==> src/rtl/alu_defs_pkg.sv <==
// alu_defs_pkg: shared definitions for the ALU operand muxes, the ALU
// operation codes and the repeated-addition multiply sequencer.
//   SEL_*      : operand-mux select codes (used by both the A-mux and B-mux)
//   OP_*       : ALU operation codes
//   DATA_W     : datapath width of rrow/rcol/rtotal/rcoltemp
//   mul_state_t: state encoding of alu_mul_seq
package alu_defs_pkg;

  localparam int SEL_WIDTH = 4;
  localparam int OP_WIDTH  = 3;
  localparam int DATA_W    = 18;

  localparam logic [SEL_WIDTH-1:0] SEL_NONE     = 4'b0000;
  localparam logic [SEL_WIDTH-1:0] SEL_RCOL     = 4'b0011;
  localparam logic [SEL_WIDTH-1:0] SEL_RROW     = 4'b0100;
  localparam logic [SEL_WIDTH-1:0] SEL_RTOTAL   = 4'b0111;
  localparam logic [SEL_WIDTH-1:0] SEL_RCOLTEMP = 4'b1010;

  localparam logic [OP_WIDTH-1:0] OP_PASS = 3'b000;
  localparam logic [OP_WIDTH-1:0] OP_ADD  = 3'b001;
  localparam logic [OP_WIDTH-1:0] OP_DEC  = 3'b010;

  typedef enum logic [2:0] {
    ST_IDLE  = 3'd0,
    ST_INIT  = 3'd1,
    ST_CHECK = 3'd2,
    ST_ACC   = 3'd3,
    ST_DEC   = 3'd4,
    ST_DONE  = 3'd5
  } mul_state_t;

endpackage

==> src/rtl/alu_mul_seq.sv <==
// alu_mul_seq: Moore sequencer computing rtotal = rrow * rcol by repeated
// addition on the shared ALU, using rcoltemp as the down-counter.
// While busy it owns the ALU operand selects and the rtotal/rcoltemp strobes.
//
// Ports:
//   clk, rst     : clock (rising edge), synchronous active-high reset
//   start        : request a multiply, honoured only in IDLE
//   alu_z        : ALU zero flag of the current-cycle result
//   alu_cout     : ALU carry-out of the current-cycle result
//   busy, done   : busy in every non-IDLE state, done pulses in DONE
//   alu_a_sel/alu_b_sel/alu_op : ALU operand selects and operation
//   ld_rtotal, clr_rtotal, ld_rcoltemp : register strobes
//   ovf          : sticky overflow flag
//
// Optional feature macro: ALU_MUL_SEQ_OVF_CHECK_EN
//   defined   -> a carry-out during ACC sets ovf (sticky until INIT or rst)
//   undefined -> ovf is tied low and alu_cout is ignored
module alu_mul_seq
  import alu_defs_pkg::*;
#(
  parameter int SEL_W = 4,
  parameter int OP_W  = 3
) (
  input  logic             clk,
  input  logic             rst,
  input  logic             start,
  input  logic             alu_z,
  input  logic             alu_cout,
  output logic             busy,
  output logic             done,
  output logic [SEL_W-1:0] alu_a_sel,
  output logic [SEL_W-1:0] alu_b_sel,
  output logic [OP_W-1:0]  alu_op,
  output logic             ld_rtotal,
  output logic             clr_rtotal,
  output logic             ld_rcoltemp,
  output logic             ovf
);

  mul_state_t state_r;
  mul_state_t state_next_s;

  // Outputs are registered: decode the next state so the registered copy
  // always matches the state held in state_r (pure Moore timing).
  logic             busy_s;
  logic             done_s;
  logic [SEL_W-1:0] a_sel_s;
  logic [SEL_W-1:0] b_sel_s;
  logic [OP_W-1:0]  op_s;
  logic             ld_rtotal_s;
  logic             clr_rtotal_s;
  logic             ld_rcoltemp_s;

  // Next-state logic.
  always_comb begin
    state_next_s = state_r;
    case (state_r)
      ST_IDLE: begin
        if (start) begin
          state_next_s = ST_INIT;
        end else begin
          state_next_s = ST_IDLE;
        end
      end
      ST_INIT:  state_next_s = ST_CHECK;
      ST_CHECK: begin
        // rcoltemp is on the A bus with PASS, so alu_z means counter exhausted.
        if (alu_z) begin
          state_next_s = ST_DONE;
        end else begin
          state_next_s = ST_ACC;
        end
      end
      ST_ACC:   state_next_s = ST_DEC;
      ST_DEC:   state_next_s = ST_CHECK;
      ST_DONE:  state_next_s = ST_IDLE;
      default:  state_next_s = ST_IDLE;
    endcase
  end

  // Output decode of the state about to be entered.
  always_comb begin
    busy_s        = 1'b0;
    done_s        = 1'b0;
    a_sel_s       = SEL_NONE;
    b_sel_s       = SEL_NONE;
    op_s          = OP_PASS;
    ld_rtotal_s   = 1'b0;
    clr_rtotal_s  = 1'b0;
    ld_rcoltemp_s = 1'b0;
    case (state_next_s)
      ST_IDLE: begin
        busy_s = 1'b0;
      end
      ST_INIT: begin
        busy_s        = 1'b1;
        a_sel_s       = SEL_RCOL;
        ld_rcoltemp_s = 1'b1;
        clr_rtotal_s  = 1'b1;
      end
      ST_CHECK: begin
        busy_s  = 1'b1;
        a_sel_s = SEL_RCOLTEMP;
      end
      ST_ACC: begin
        busy_s      = 1'b1;
        a_sel_s     = SEL_RTOTAL;
        b_sel_s     = SEL_RROW;
        op_s        = OP_ADD;
        ld_rtotal_s = 1'b1;
      end
      ST_DEC: begin
        busy_s        = 1'b1;
        a_sel_s       = SEL_RCOLTEMP;
        op_s          = OP_DEC;
        ld_rcoltemp_s = 1'b1;
      end
      ST_DONE: begin
        busy_s = 1'b1;
        done_s = 1'b1;
      end
      default: begin
        busy_s = 1'b0;
      end
    endcase
  end

  // State and output registers.
  always_ff @(posedge clk) begin
    if (rst) begin
      state_r     <= ST_IDLE;
      busy        <= 1'b0;
      done        <= 1'b0;
      alu_a_sel   <= SEL_NONE;
      alu_b_sel   <= SEL_NONE;
      alu_op      <= OP_PASS;
      ld_rtotal   <= 1'b0;
      clr_rtotal  <= 1'b0;
      ld_rcoltemp <= 1'b0;
    end else begin
      state_r     <= state_next_s;
      busy        <= busy_s;
      done        <= done_s;
      alu_a_sel   <= a_sel_s;
      alu_b_sel   <= b_sel_s;
      alu_op      <= op_s;
      ld_rtotal   <= ld_rtotal_s;
      clr_rtotal  <= clr_rtotal_s;
      ld_rcoltemp <= ld_rcoltemp_s;
    end
  end

`ifdef ALU_MUL_SEQ_OVF_CHECK_EN
  // Sticky overflow: cleared on entry to INIT, set by a carry during ACC.
  always_ff @(posedge clk) begin
    if (rst) begin
      ovf <= 1'b0;
    end else if (state_next_s == ST_INIT) begin
      ovf <= 1'b0;
    end else if ((state_r == ST_ACC) && alu_cout) begin
      ovf <= 1'b1;
    end else begin
      ovf <= ovf;
    end
  end
`else
  logic unused_cout;
  assign unused_cout = alu_cout;
  assign ovf         = 1'b0;
`endif

endmodule

==> config.mk <==
export PLATFORM = ihp-sg13g2
export DESIGN_NAME = alu_mul_seq
export DESIGN_NICKNAME = d
export VERILOG_FILES = /design/src/rtl/alu_defs_pkg.sv /design/src/rtl/alu_mul_seq.sv
export SDC_FILE = /design/constraint.sdc
export NUM_CORES = 1
export LEC_CHECK = 0
export BUFFER_PORTS_ARGS = -buffer_cell sg13g2_buf_2
export CAP_MARGIN = 25
export CORE_AREA = 20 20 83 86
export CTS_BUF_LIST = sg13g2_buf_4
export DETAILED_ROUTE_END_ITERATION = 10
export DIE_AREA = 0 0 103 106
export GPL_TIMING_DRIVEN = 0
export PLACE_DENSITY = 0.47
export SLEW_MARGIN = 25
export SYNTH_ARGS = -nofsm -noshare
export SYNTH_HDL_FRONTEND = slang
export SYNTH_SLANG_ARGS = --single-unit
export TNS_END_PERCENT = 10
==> constraint.sdc <==
create_clock -name clk -period 1.6 [get_ports clk]
set_input_delay 0.08 -clock clk [delete_from_list [all_inputs] [get_ports clk]]
set_output_delay 0.08 -clock clk [all_outputs]
set_load 0.05 [all_outputs]
; ---- Word level (Yosys, flattened, before mapping)
; Index checks and enable logic that the tools add are counted.
[classes]
reduce_logical = 5
muxes = 11
n_eq_ne = 9
[op_table]
columns = cell, n
row1 = "3-bit by 2-bit == test with 1-bit output, second input constant", 4
row2 = 3-bit one-hot mux with 4 select lines, 1
row3 = 4-bit one-hot mux with 3 select lines, 1
row4 = "3-bit == test, second input constant", 3
row5 = "3-bit by 1-bit == test with 1-bit output, second input constant", 2
row6 = 1-bit two-way mux, 6
row7 = 3-bit two-way mux, 2
row8 = 2-bit OR reduction, 3
row9 = 5-bit OR reduction, 1
row10 = 2-bit one-hot mux with 2 select lines, 1
row11 = 3-bit zero test, 1
[totals]
output_inout_bits = 17
register_bits = 19
input_bits = 5
word_cells = 34

; ---- Longest topological paths before layout
; Gate-level depths: netlist of run 1.
[logic_depth]
word_depth = 6
mapped_depth = 4
ltp_nobuf = 3

; ---- Worst setup path after synthesis of run 1
; OpenSTA, ideal clock, no wires.
[synth_timing]
kind = reg2reg
startpoint = reg state_r[2]
endpoint = reg done
setup_ps = 125
period_less_slack_ps = 652
slack_ps = 948
n_path_buf = 2
arrival_ps = 526
t_required_ps = 1475
path_stages_with_launch = 5
cell_sequence = dfrbpq_1 > buf_8 > or3_1 > buf_4 > nor3_2
[synth_between]
elab_chain_cells = 5
word_cells_on_any_way = 9
classes_between = 5 x eq/ne / 2 x mux / 2 x reduce/logical
[synth_rtl]
columns = element, line
row1 = "start, declared", alu_mul_seq.sv:40  ; mul_state_t state_r;
row2 = "start signal, assigned", alu_mul_seq.sv:141  ; state_r <= state_next_s;
row3 = 3-bit == test / 3-bit by 1-bit == test with 1-bit output (equally long branches), alu_mul_seq.sv:57  ; case (state_r)
row4 = 2-bit OR reduction (no line), --
row5 = 3-bit one-hot mux with 4 select lines (*), alu_mul_seq.sv:57
row6 = 3-bit == test (*), alu_mul_seq.sv:91  ; case (state_next_s)
row7 = 1-bit two-way mux (*), alu_mul_seq.sv:91
row8 = "end signal, assigned", alu_mul_seq.sv:143  ; done <= done_s;
row9 = "end, declared", alu_mul_seq.sv:30  ; output logic done,
; Mark *: on every way between the ends. The rest lies on a longest branch, timed or not.
; A chain may end at the register's enable or synchronous reset.

; ---- Worst setup path after layout of run 1
[layout_timing]
startpoint = reg state_r[0]
endpoint = reg state_r[1]
[layout_between]
elab_chain_cells = 3
word_cells_on_any_way = 7
classes_between = 4 x eq/ne / 1 x mux / 2 x reduce/logical
[layout_rtl]
columns = element, line
row1 = 3-bit == test / 3-bit by 1-bit == test with 1-bit output (equally long branches), alu_mul_seq.sv:57
row2 = 2-bit OR reduction (no line), --
row3 = 3-bit one-hot mux with 4 select lines (*), alu_mul_seq.sv:57
; Marked as above.

==> results of run 1 <==
==> routing by layer <==
metal / routed length, µm / share of wire, % / GRT usage, %
Metal2: 975 / 54 / 6.71
Metal3: 820 / 45 / 4.15
Metal4: 12 / 0.66 / 0
Metal5: 0 / 0 / 0
==> cell usage in the layout (no fill, tap or decap), drive strengths merged <==
master and count:
nor2b 4, nand2 4, dfrbpq 14, o21ai 2
or2 1, a221oi 1, a21oi 6, tiehi 14
nand2b 1, or3 1, tielo 5, nor2 9
inv 5, nor4 1, buf 29, nor3 3
==> state kept, by name, summed over array words and instances, names as in the netlist <==
| name | cells |
|---|---|
| alu_a_sel | 4 |
| alu_b_sel | 1 |
| alu_op | 2 |
| busy | 1 |
| clr_rtotal | 1 |
| done | 1 |
| ld_rcoltemp | 1 |
| state_r | 3 |
==> synthesized netlist by cell type (all sizes together) <==
library cell,count,area [µm²]
tiehi,1,7.26
nor2,9,68.9
a21oi,6,54.4
o21ai,2,18.1
dfrbpq,14,686
tielo,1,7.26
or3,1,12.7
nor3,3,34.5
buf,9,105
nand2b,1,9.07
nand2,4,29.0
or2,1,10.9
a221oi,1,14.5
nor4,1,10.9
nor2b,4,36.3
inv,5,27.2
==> layout make-up <==
class,count,area share (%)
multi-input combinational,33,20.7
timing repair buffer,17,10.4
tie,19,9.51
sequential,14,47.3
buffer,9,7.26
clock buffer,3,3.00
inverter,5,1.88
==> report_power, final <==
group	switching [W]	total (W)	internal [W]
Combinational	0.0000714	0.000105	0.0000338
Sequential	0.00000507	0.000502	0.000497
Clock	0.0000671	0.000136	0.0000691
==> path summary, 6_finish.rpt <==
check,end,startpoint
max,state_r[1],state_r[0]
min reg2reg,state_r[1],state_r[2]
min,alu_a_sel[1],rst
max reg2reg,state_r[1],state_r[0]
==> logic make-up after synthesis <==
logic type | synth area share [%]
AND/OR/NAND/NOR | 18.8
flip-flops | 60.6
buffers and inverters | 11.7
AO/OA/AOI/OAI | 7.69
other | 1.28
==> stage by stage <==
stage | total power (W) | util, % | std cells | setup WS [ns]
floorplan | 0.000588 | - | 80 | 0.948
global placement | 0.000612 | 36.9 | 95 | 0.862
detailed placement | 0.000613 | 37.3 | 97 | 0.759
CTS | 0.000752 | 38.4 | 100 | 0.740
global route | 0.000776 | 38.4 | 100 | 0.689
finish | 0.000744 | 38.4 | 100 | 0.746
==> impl_metrics.py, run 1 <==
metrics = {
    "outcome": {
        "outcome": "completed",
    },
    "worst_setup_path": {
        "cp_data_arrival_time_ns": 0.89,
        "reg2reg_depth": 5,
        "critical_path.max_stage_delay_ns": 0.19,
        "critPathSlowestCell": "dfrbpq_1",
        "critPathBufInv": 3,
        "critPathTopFamily": "buffers and inverters",
        "worstPathRequired_ns": 1.63,
        "cp-end-kind": "flip-flop",
        "start_kind": "flip-flop",
        "cp.depth": 5,
        "critPathKind": "reg2reg",
        "crit_path_cell_trace": "buf_8, buf_1, nor2_2, inv_1, a221oi_1",
        "r2r_slack_ns": 0.75,
        "worstPathMaxFanout": 8,
    },
    "hold_path": {
        "holdCritPathClass": "in2reg",
        "hold_depth": 2,
    },
    "timing": {
        "rsz0062_at_grt": "false",
        "fin_crit_sh_pct": 53.3,
        "finClkSkew_ns": 0.000441,
        "holdWs_ns": 0.0614,
        "hold_violations": 0,
        "fmax_ghz": 1.17,
        "worstMarginPinSlew_ns": 0.169,
        "fanout_violations": 0,
        "relSlewSlack_pct": 93.3,
        "finalSetupViolCount": 0,
        "slew_viol_final": 0,
        "period_needed_ns": 0.854,
        "finalSetupTns_ns": 0,
    },
    "layout": {
        "multi_input_area_um2": 299,
        "post-route-cell-area_um2": 1450,
        "area_growth_pct": 28.0,
        "ff_latch_area_um2": 686,
        "drive_above_1_share_pct": 24.0,
        "fin_nets": 107,
        "fill_cells": 248,
        "insertedDiodeCount": 0,
    },
    "die": {
        "num_rows": 16,
        "die_width_um": 103,
        "floorplan.initialDensity_pct": 30.0,
        "core_area_um2": 3770,
        "die-area_um2": 10900,
        "io_pins": 22,
        "num_tap_cells": 0,
        "dieHeight_um": 106,
    },
    "clock_network": {
        "cts_setup_buffers": 0,
        "cts_buffers": 3,
        "tritoncts": "done",
        "ctsRootBufferMaster": "buf_4",
        "path_clk_slew_ns": 0.05,
        "cts_buffer_depth": 2,
        "cts_resized": 0,
        "clk_latency_ns": 0.17,
        "cts-htree-levels": 1,
        "cts_num_sinks": 14,
        "ctsHoldBuffers": 0,
    },
    "detailed_routing": {
        "via_per_inst": 4.44,
        "drc": 0,
        "vias": 444,
        "ant_nets": 0,
        "drt_first_pass_iters": 4,
        "routedWlPerCell_um": 18.1,
        "drt_iter0_drc": 28,
        "routed_wl_um": 1810,
    },
    "pwr": {
        "ir_worst_vdd_uv": 1970,
        "p_leak_nw": 150,
        "power_density_nw_per_um2": 513,
    },
    "yosys": {
        "synth.avg_cell_area_um2": 18.0,
        "synthCells": 63,
        "syn_area_um2": 1130,
        "ys_types": 20,
        "ys_warn_count": 1,
        "seq_area_frac_synth_pct": 60.6,
        "ys_ff_latch": 14,
    },
    "job": {
        "max-cap-violations": 0,
    },
    "grt": {
        "antenna_found_initial": 0,
        "track_usage_pct": 2.62,
        "grt_pass1_vias": 463,
        "grt_pass1_wl_um": 2940,
        "grt-ovfl-total": 0,
        "grt_max_degree": 9,
    },
    "placement": {
        "portBuffers": 15,
        "dp.final_hpwl_um": 1480,
        "placed_cell_area_um2": 1410,
        "gp_congestion": 0.484,
    },
}
Power figures use the tool's default switching activity.
==> run 2, diff against run 1 <==
- clock period: 1.6 -> 0.9 ns (I/O delays scaled with it)
==> impl_metrics.py, run 2 (synthesis gave the netlist of run 1 again) <==
metrics = {
    "timing": {
        "period_needed_ns": 0.845,
        "fanout_violations": 0,
        "finalSetupTns_ns": 0,
        "fin_crit_sh_pct": 93.9,
        "finalSetupViolCount": 0,
        "relSlewSlack_pct": 93.1,
        "worstMarginPinSlew_ns": 0.172,
        "finClkSkew_ns": 0.00179,
        "rsz0062_at_grt": "false",
        "hold_violations": 0,
        "fmax_ghz": 1.18,
        "slew_viol_final": 0,
    },
    "detailed_routing": {
        "drt_iter0_drc": 17,
        "vias": 446,
        "via_per_inst": 4.46,
        "routedWlPerCell_um": 18.2,
        "ant_nets": 0,
        "drt_first_pass_iters": 2,
        "drc": 0,
        "routed_wl_um": 1820,
    },
    "worst_setup_path": {
        "crit_path_cell_trace": "buf_8, buf_1, or3_1, buf_4, a21oi_1",
        "worstPathMaxFanout": 8,
        "critPathSlowestCell": "dfrbpq_1",
        "start_kind": "flip-flop",
        "r2r_end": "state_r[0]",
        "r2r_slack_ns": 0.06,
        "critical_path.max_stage_delay_ns": 0.19,
        "critPathTopFamily": "buffers and inverters",
        "critPathBufInv": 3,
        "critPathKind": "reg2reg",
        "worstPathRequired_ns": 0.95,
        "reg2reg_depth": 5,
        "cp-end-kind": "flip-flop",
        "cp_data_arrival_time_ns": 0.89,
        "r2r-start": "state_r[2]",
    },
    "die": {
        "core_area_um2": 3770,
        "die-area_um2": 10900,
        "io_pins": 22,
        "num_rows": 16,
        "die_width_um": 103,
        "dieHeight_um": 106,
        "floorplan.initialDensity_pct": 30.0,
        "num_tap_cells": 0,
    },
    "clock_network": {
        "tritoncts": "done",
        "cts_resized": 0,
        "ctsRootBufferMaster": "buf_4",
        "path_clk_slew_ns": 0.05,
        "cts_setup_buffers": 0,
        "cts_buffer_depth": 2,
        "ctsHoldBuffers": 0,
        "cts-htree-levels": 1,
        "clk_latency_ns": 0.17,
        "cts_num_sinks": 14,
        "cts_buffers": 3,
    },
    "hold_path": {
        "holdCritPathClass": "in2reg",
        "hold_depth": 2,
        "hold_end": "alu_a_sel[1]",
        "hold_start": "rst",
    },
    "layout": {
        "largest_reg_flops": 4,
        "fin_nets": 107,
        "layout_commonest_cell": "buf_2",
        "insertedDiodeCount": 0,
        "finalNonFillerCells": 100,
        "final_cell_mix": "16 x buf_2, 14 x dfrbpq_1, 14 x tiehi, 8 x nor2_1, 7 x buf_1",
        "area_growth_pct": 28.2,
        "largest_register": "alu_a_sel",
        "post-route-cell-area_um2": 1450,
        "fill_cells": 249,
        "reg_top3": "alu_a_sel: 4 flops, state_r: 3 flops, alu_op: 2 flops",
        "drive_above_1_share_pct": 25.0,
    },
    "pwr": {
        "seq_power_share_pct": 67.4,
        "swShare_pct": 19.3,
        "p_switching_w": 0.000256,
        "combPwrFrac_pct": 14.2,
        "pwr-share-clk_pct": 18.4,
        "power_density_nw_per_um2": 911,
        "ir_worst_vdd_uv": 3500,
        "p_int_w": 0.00107,
        "p_leak_nw": 150,
    },
    "grt": {
        "track_usage_pct": 2.62,
        "antenna_found_initial": 0,
        "grt-ovfl-total": 0,
        "grt_pass1_vias": 463,
        "grt_pass1_wl_um": 2940,
        "grt_max_degree": 9,
    },
    "placement": {
        "dp.final_hpwl_um": 1480,
        "placed_cell_area_um2": 1410,
        "placed_cells": 97,
        "gp_congestion": 0.484,
        "portBuffers": 15,
    },
    "job": {
        "max-cap-violations": 0,
    },
    "outcome": {
        "outcome": "completed",
    },
}
==> run 2: cell types whose count changed in the layout (fill, tap and decap cells not counted) <==
cell | previous run | this run
buf_2 | 15 | 16
buf_1 | 8 | 7
==> run 2: worst max path at each step <==
stage               start         end  slack (ns)  cells past startpoint
2_1_floorplan  state_r[2]        done        0.25                      4
3_3_place_gp   state_r[1]  state_r[1]        0.16                      3
3_5_place_dp   state_r[0]  state_r[1]        0.06                      5
4_1_cts        state_r[0]  state_r[1]        0.04                      5
5_1_grt        state_r[2]  state_r[0]      0.0008                      5
6_report       state_r[2]  state_r[0]        0.06                      5
==> run 2: worst register-to-register path, stage by stage, from the launching register on <==
cell and delay (ns):
dfrbpq_1 0.19, buf_8 0.08, buf_1 0.13, or3_1 0.17, buf_4 0.09, a21oi_1 0.07
==> run 2: layer usage <==
layer   GRT usage, %  routed length (µm)
Metal4             0                  13
Metal2          6.71                 984
Metal3          4.15                 819
Metal5             0                   0
==> run 2: stage by stage <==
step	setup WS, ns	util, %	total power (W)	hold WS (ns)
4_1_cts	0.0397	38.4	0.00134	0.0266
5_1_grt	0.000797	38.5	0.00138	0.0400
3_3_place_gp	0.162	36.9	0.00109	0.216
2_1_floorplan	0.248	-	0.00104	0.0977
3_5_place_dp	0.0586	37.3	0.00109	0.215
6_report	0.0552	38.5	0.00132	0.0260
==> run 2: area by class of cell <==
cell class	count	area [µm²]	area share, %
Buffer	9	105	7.25
Clock buffer	3	43.5	3.00
Inverter	5	27.2	1.88
Multi-Input combinational cell	33	299	20.6
Sequential cell	14	686	47.2
Tie cell	19	138	9.50
Timing Repair Buffer	17	152	10.5
==> run 2: power groups by stage <==
stage	clock network [W]	logic, W	registers, W
floorplan	0	0.0000969	0.000948
global placement	0	0.000184	0.000903
detailed placement	0	0.000187	0.000904
CTS	0.000257	0.000188	0.000891
global route	0.000281	0.000207	0.000893
finish	0.000243	0.000188	0.000892
==> run 3, diff against run 2 <==
- PLACE_DENSITY: 0.47 -> unset
- SETUP_SLACK_MARGIN: unset -> 0.4
==> impl_metrics.py, run 3 (synthesis gave the netlist of run 1 again) <==
metrics = {
    "worst_setup_path": {
        "crit_path_frequent_cell": "buf_8",
        "crit_path_cell_trace": "buf_8, buf_16, or3_1, buf_8, nor3_2",
        "cp_data_arrival_time_ns": 0.82,
        "start_kind": "flip-flop",
        "critical_path.max_stage_delay_ns": 0.19,
        "cp.depth": 5,
        "cp-end-kind": "flip-flop",
        "critPathBufInv": 3,
        "critPathTopFamily": "buffers and inverters",
        "critPathKind": "reg2reg",
        "critPathSlowestCell": "dfrbpq_2",
        "worstPathMaxFanout": 7,
        "reg2reg_depth": 5,
        "worstPathRequired_ns": 0.95,
    },
    "detailed_routing": {
        "drt_iter0_drc": 36,
        "ant_nets": 0,
        "routed_wl_um": 1920,
        "drt_first_pass_iters": 4,
        "vias": 469,
        "routedWlPerCell_um": 18.1,
        "via_per_inst": 4.42,
        "drc": 0,
    },
    "pwr": {
        "p_leak_nw": 143,
        "ir_worst_vdd_uv": 2540,
        "power_density_nw_per_um2": 847,
    },
    "grt": {
        "metal3_usage_pct": 4.08,
        "grt_max_degree": 9,
        "grt_util_metal4_pct": 0,
        "antenna_found_initial": 0,
        "grt_busiest_layer": "Metal2",
        "metal2_usage_pct": 7.26,
        "track_usage_pct": 2.72,
        "grt_pass1_wl_um": 3220,
        "grt_pass1_vias": 487,
        "grt-ovfl-total": 0,
    },
    "layout": {
        "layout_commonest_cell": "buf_2",
        "final_cell_mix": "15 x buf_2, 14 x tiehi, 12 x buf_1, 11 x dfrbpq_1",
        "largest_reg_flops": 4,
        "insertedDiodeCount": 0,
        "finalNonFillerCells": 106,
        "post-route-cell-area_um2": 1600,
        "fin_nets": 113,
        "area_growth_pct": 41.5,
        "drive_above_1_share_pct": 32.1,
        "largest_register": "alu_a_sel",
        "fill_cells": 243,
        "reg_top3": "alu_a_sel: 4 flops, state_r: 3 flops, alu_op: 2 flops",
    },
    "outcome": {
        "outcome": "completed",
    },
    "die": {
        "die-area_um2": 10900,
        "num_rows": 16,
        "io_pins": 22,
        "core_area_um2": 3770,
        "die_width_um": 103,
        "num_tap_cells": 0,
        "dieHeight_um": 106,
        "floorplan.initialDensity_pct": 30.0,
    },
    "placement": {
        "placed_cell_area_um2": 1410,
        "dp.final_hpwl_um": 1560,
        "placed_cells": 97,
        "dp_slack_ns": 0.0506,
        "portBuffers": 15,
        "gp_congestion": 0.517,
    },
    "timing": {
        "finClkSkew_ns": 0.00200,
        "worst_slack_ns": 0.131,
        "hold_violations": 0,
        "worstMarginPinSlew_ns": 0.144,
        "finalSetupViolCount": 0,
        "period_needed_ns": 0.769,
        "rsz0062_at_grt": "true",
        "fmax_ghz": 1.30,
        "relSlewSlack_pct": 94.3,
        "fin_crit_sh_pct": 85.4,
        "fanout_violations": 0,
        "finalSetupTns_ns": 0,
        "slew_viol_final": 0,
    },
    "clock_network": {
        "cts-htree-levels": 1,
        "clk_latency_ns": 0.17,
        "tritoncts": "done",
        "cts_num_sinks": 14,
        "path_clk_slew_ns": 0.05,
        "cts_buffers": 3,
        "ctsRootBufferMaster": "buf_4",
        "cts_buffer_depth": 2,
    },
    "hold_path": {
        "hold_depth": 2,
        "holdCritPathClass": "in2reg",
    },
    "job": {
        "max-cap-violations": 0,
    },
}
## run 3: per-layer routing
metal   up-vias  wire length, µm
Metal5        -                0
Metal4        0               42
Metal3       11              786
Metal2      185             1090
Metal1      273                -
## run 3: power breakdown
group,total [W],internal (W),switching (W)
combinational,0.000225,0.0000887,0.000136
clock,0.000235,0.000123,0.000112
sequential,0.000896,0.000887,0.00000981
## run 3: final cells by class
type                       count  area, µm²  share of cell area, %
sequential                    14        691                   43.1
multi-input combinational     33        316                   19.7
timing repair buffer          23        270                   16.9
tie                           19        138                   8.61
buffer                         9        114                   7.13
clock buffer                   3       43.5                   2.72
inverter                       5       29.0                   1.81
## run 3: timing repair
action / 4_1_cts / 5_1_grt
hold buffers: 0 / 0
pin swaps: 3 / 0
setup buffers: 5 / 1
gates resized for setup: 14 / 3
endpoints found under the setup margin: 26 / 26
hold endpoints to repair: 0 / 0
## run 3: final timing paths
check              from      endpoint  slack [ns]
max          state_r[2]          done        0.13
min                 rst  alu_a_sel[1]        0.03
max reg2reg  state_r[2]          done        0.13
min reg2reg  state_r[1]     alu_op[1]        0.34
## run 3: metrics by stage
stage               total power (W)  hold WS (ns)  utilization [%]
global route                0.00141        0.0302             42.5
detailed placement          0.00109         0.214             37.3
global placement            0.00109         0.211             36.9
finish                      0.00136        0.0310             42.5
CTS                         0.00137        0.0282             42.0
floorplan                   0.00104        0.0977                -
## run 3: worst reg2reg max path, delay by kind of cell, from the launching register on
kind / cells / stage delay [ns]
buffers and inverters: 3 / 0.24
flip-flops: 1 / 0.19
AND/OR/NAND/NOR: 2 / 0.21
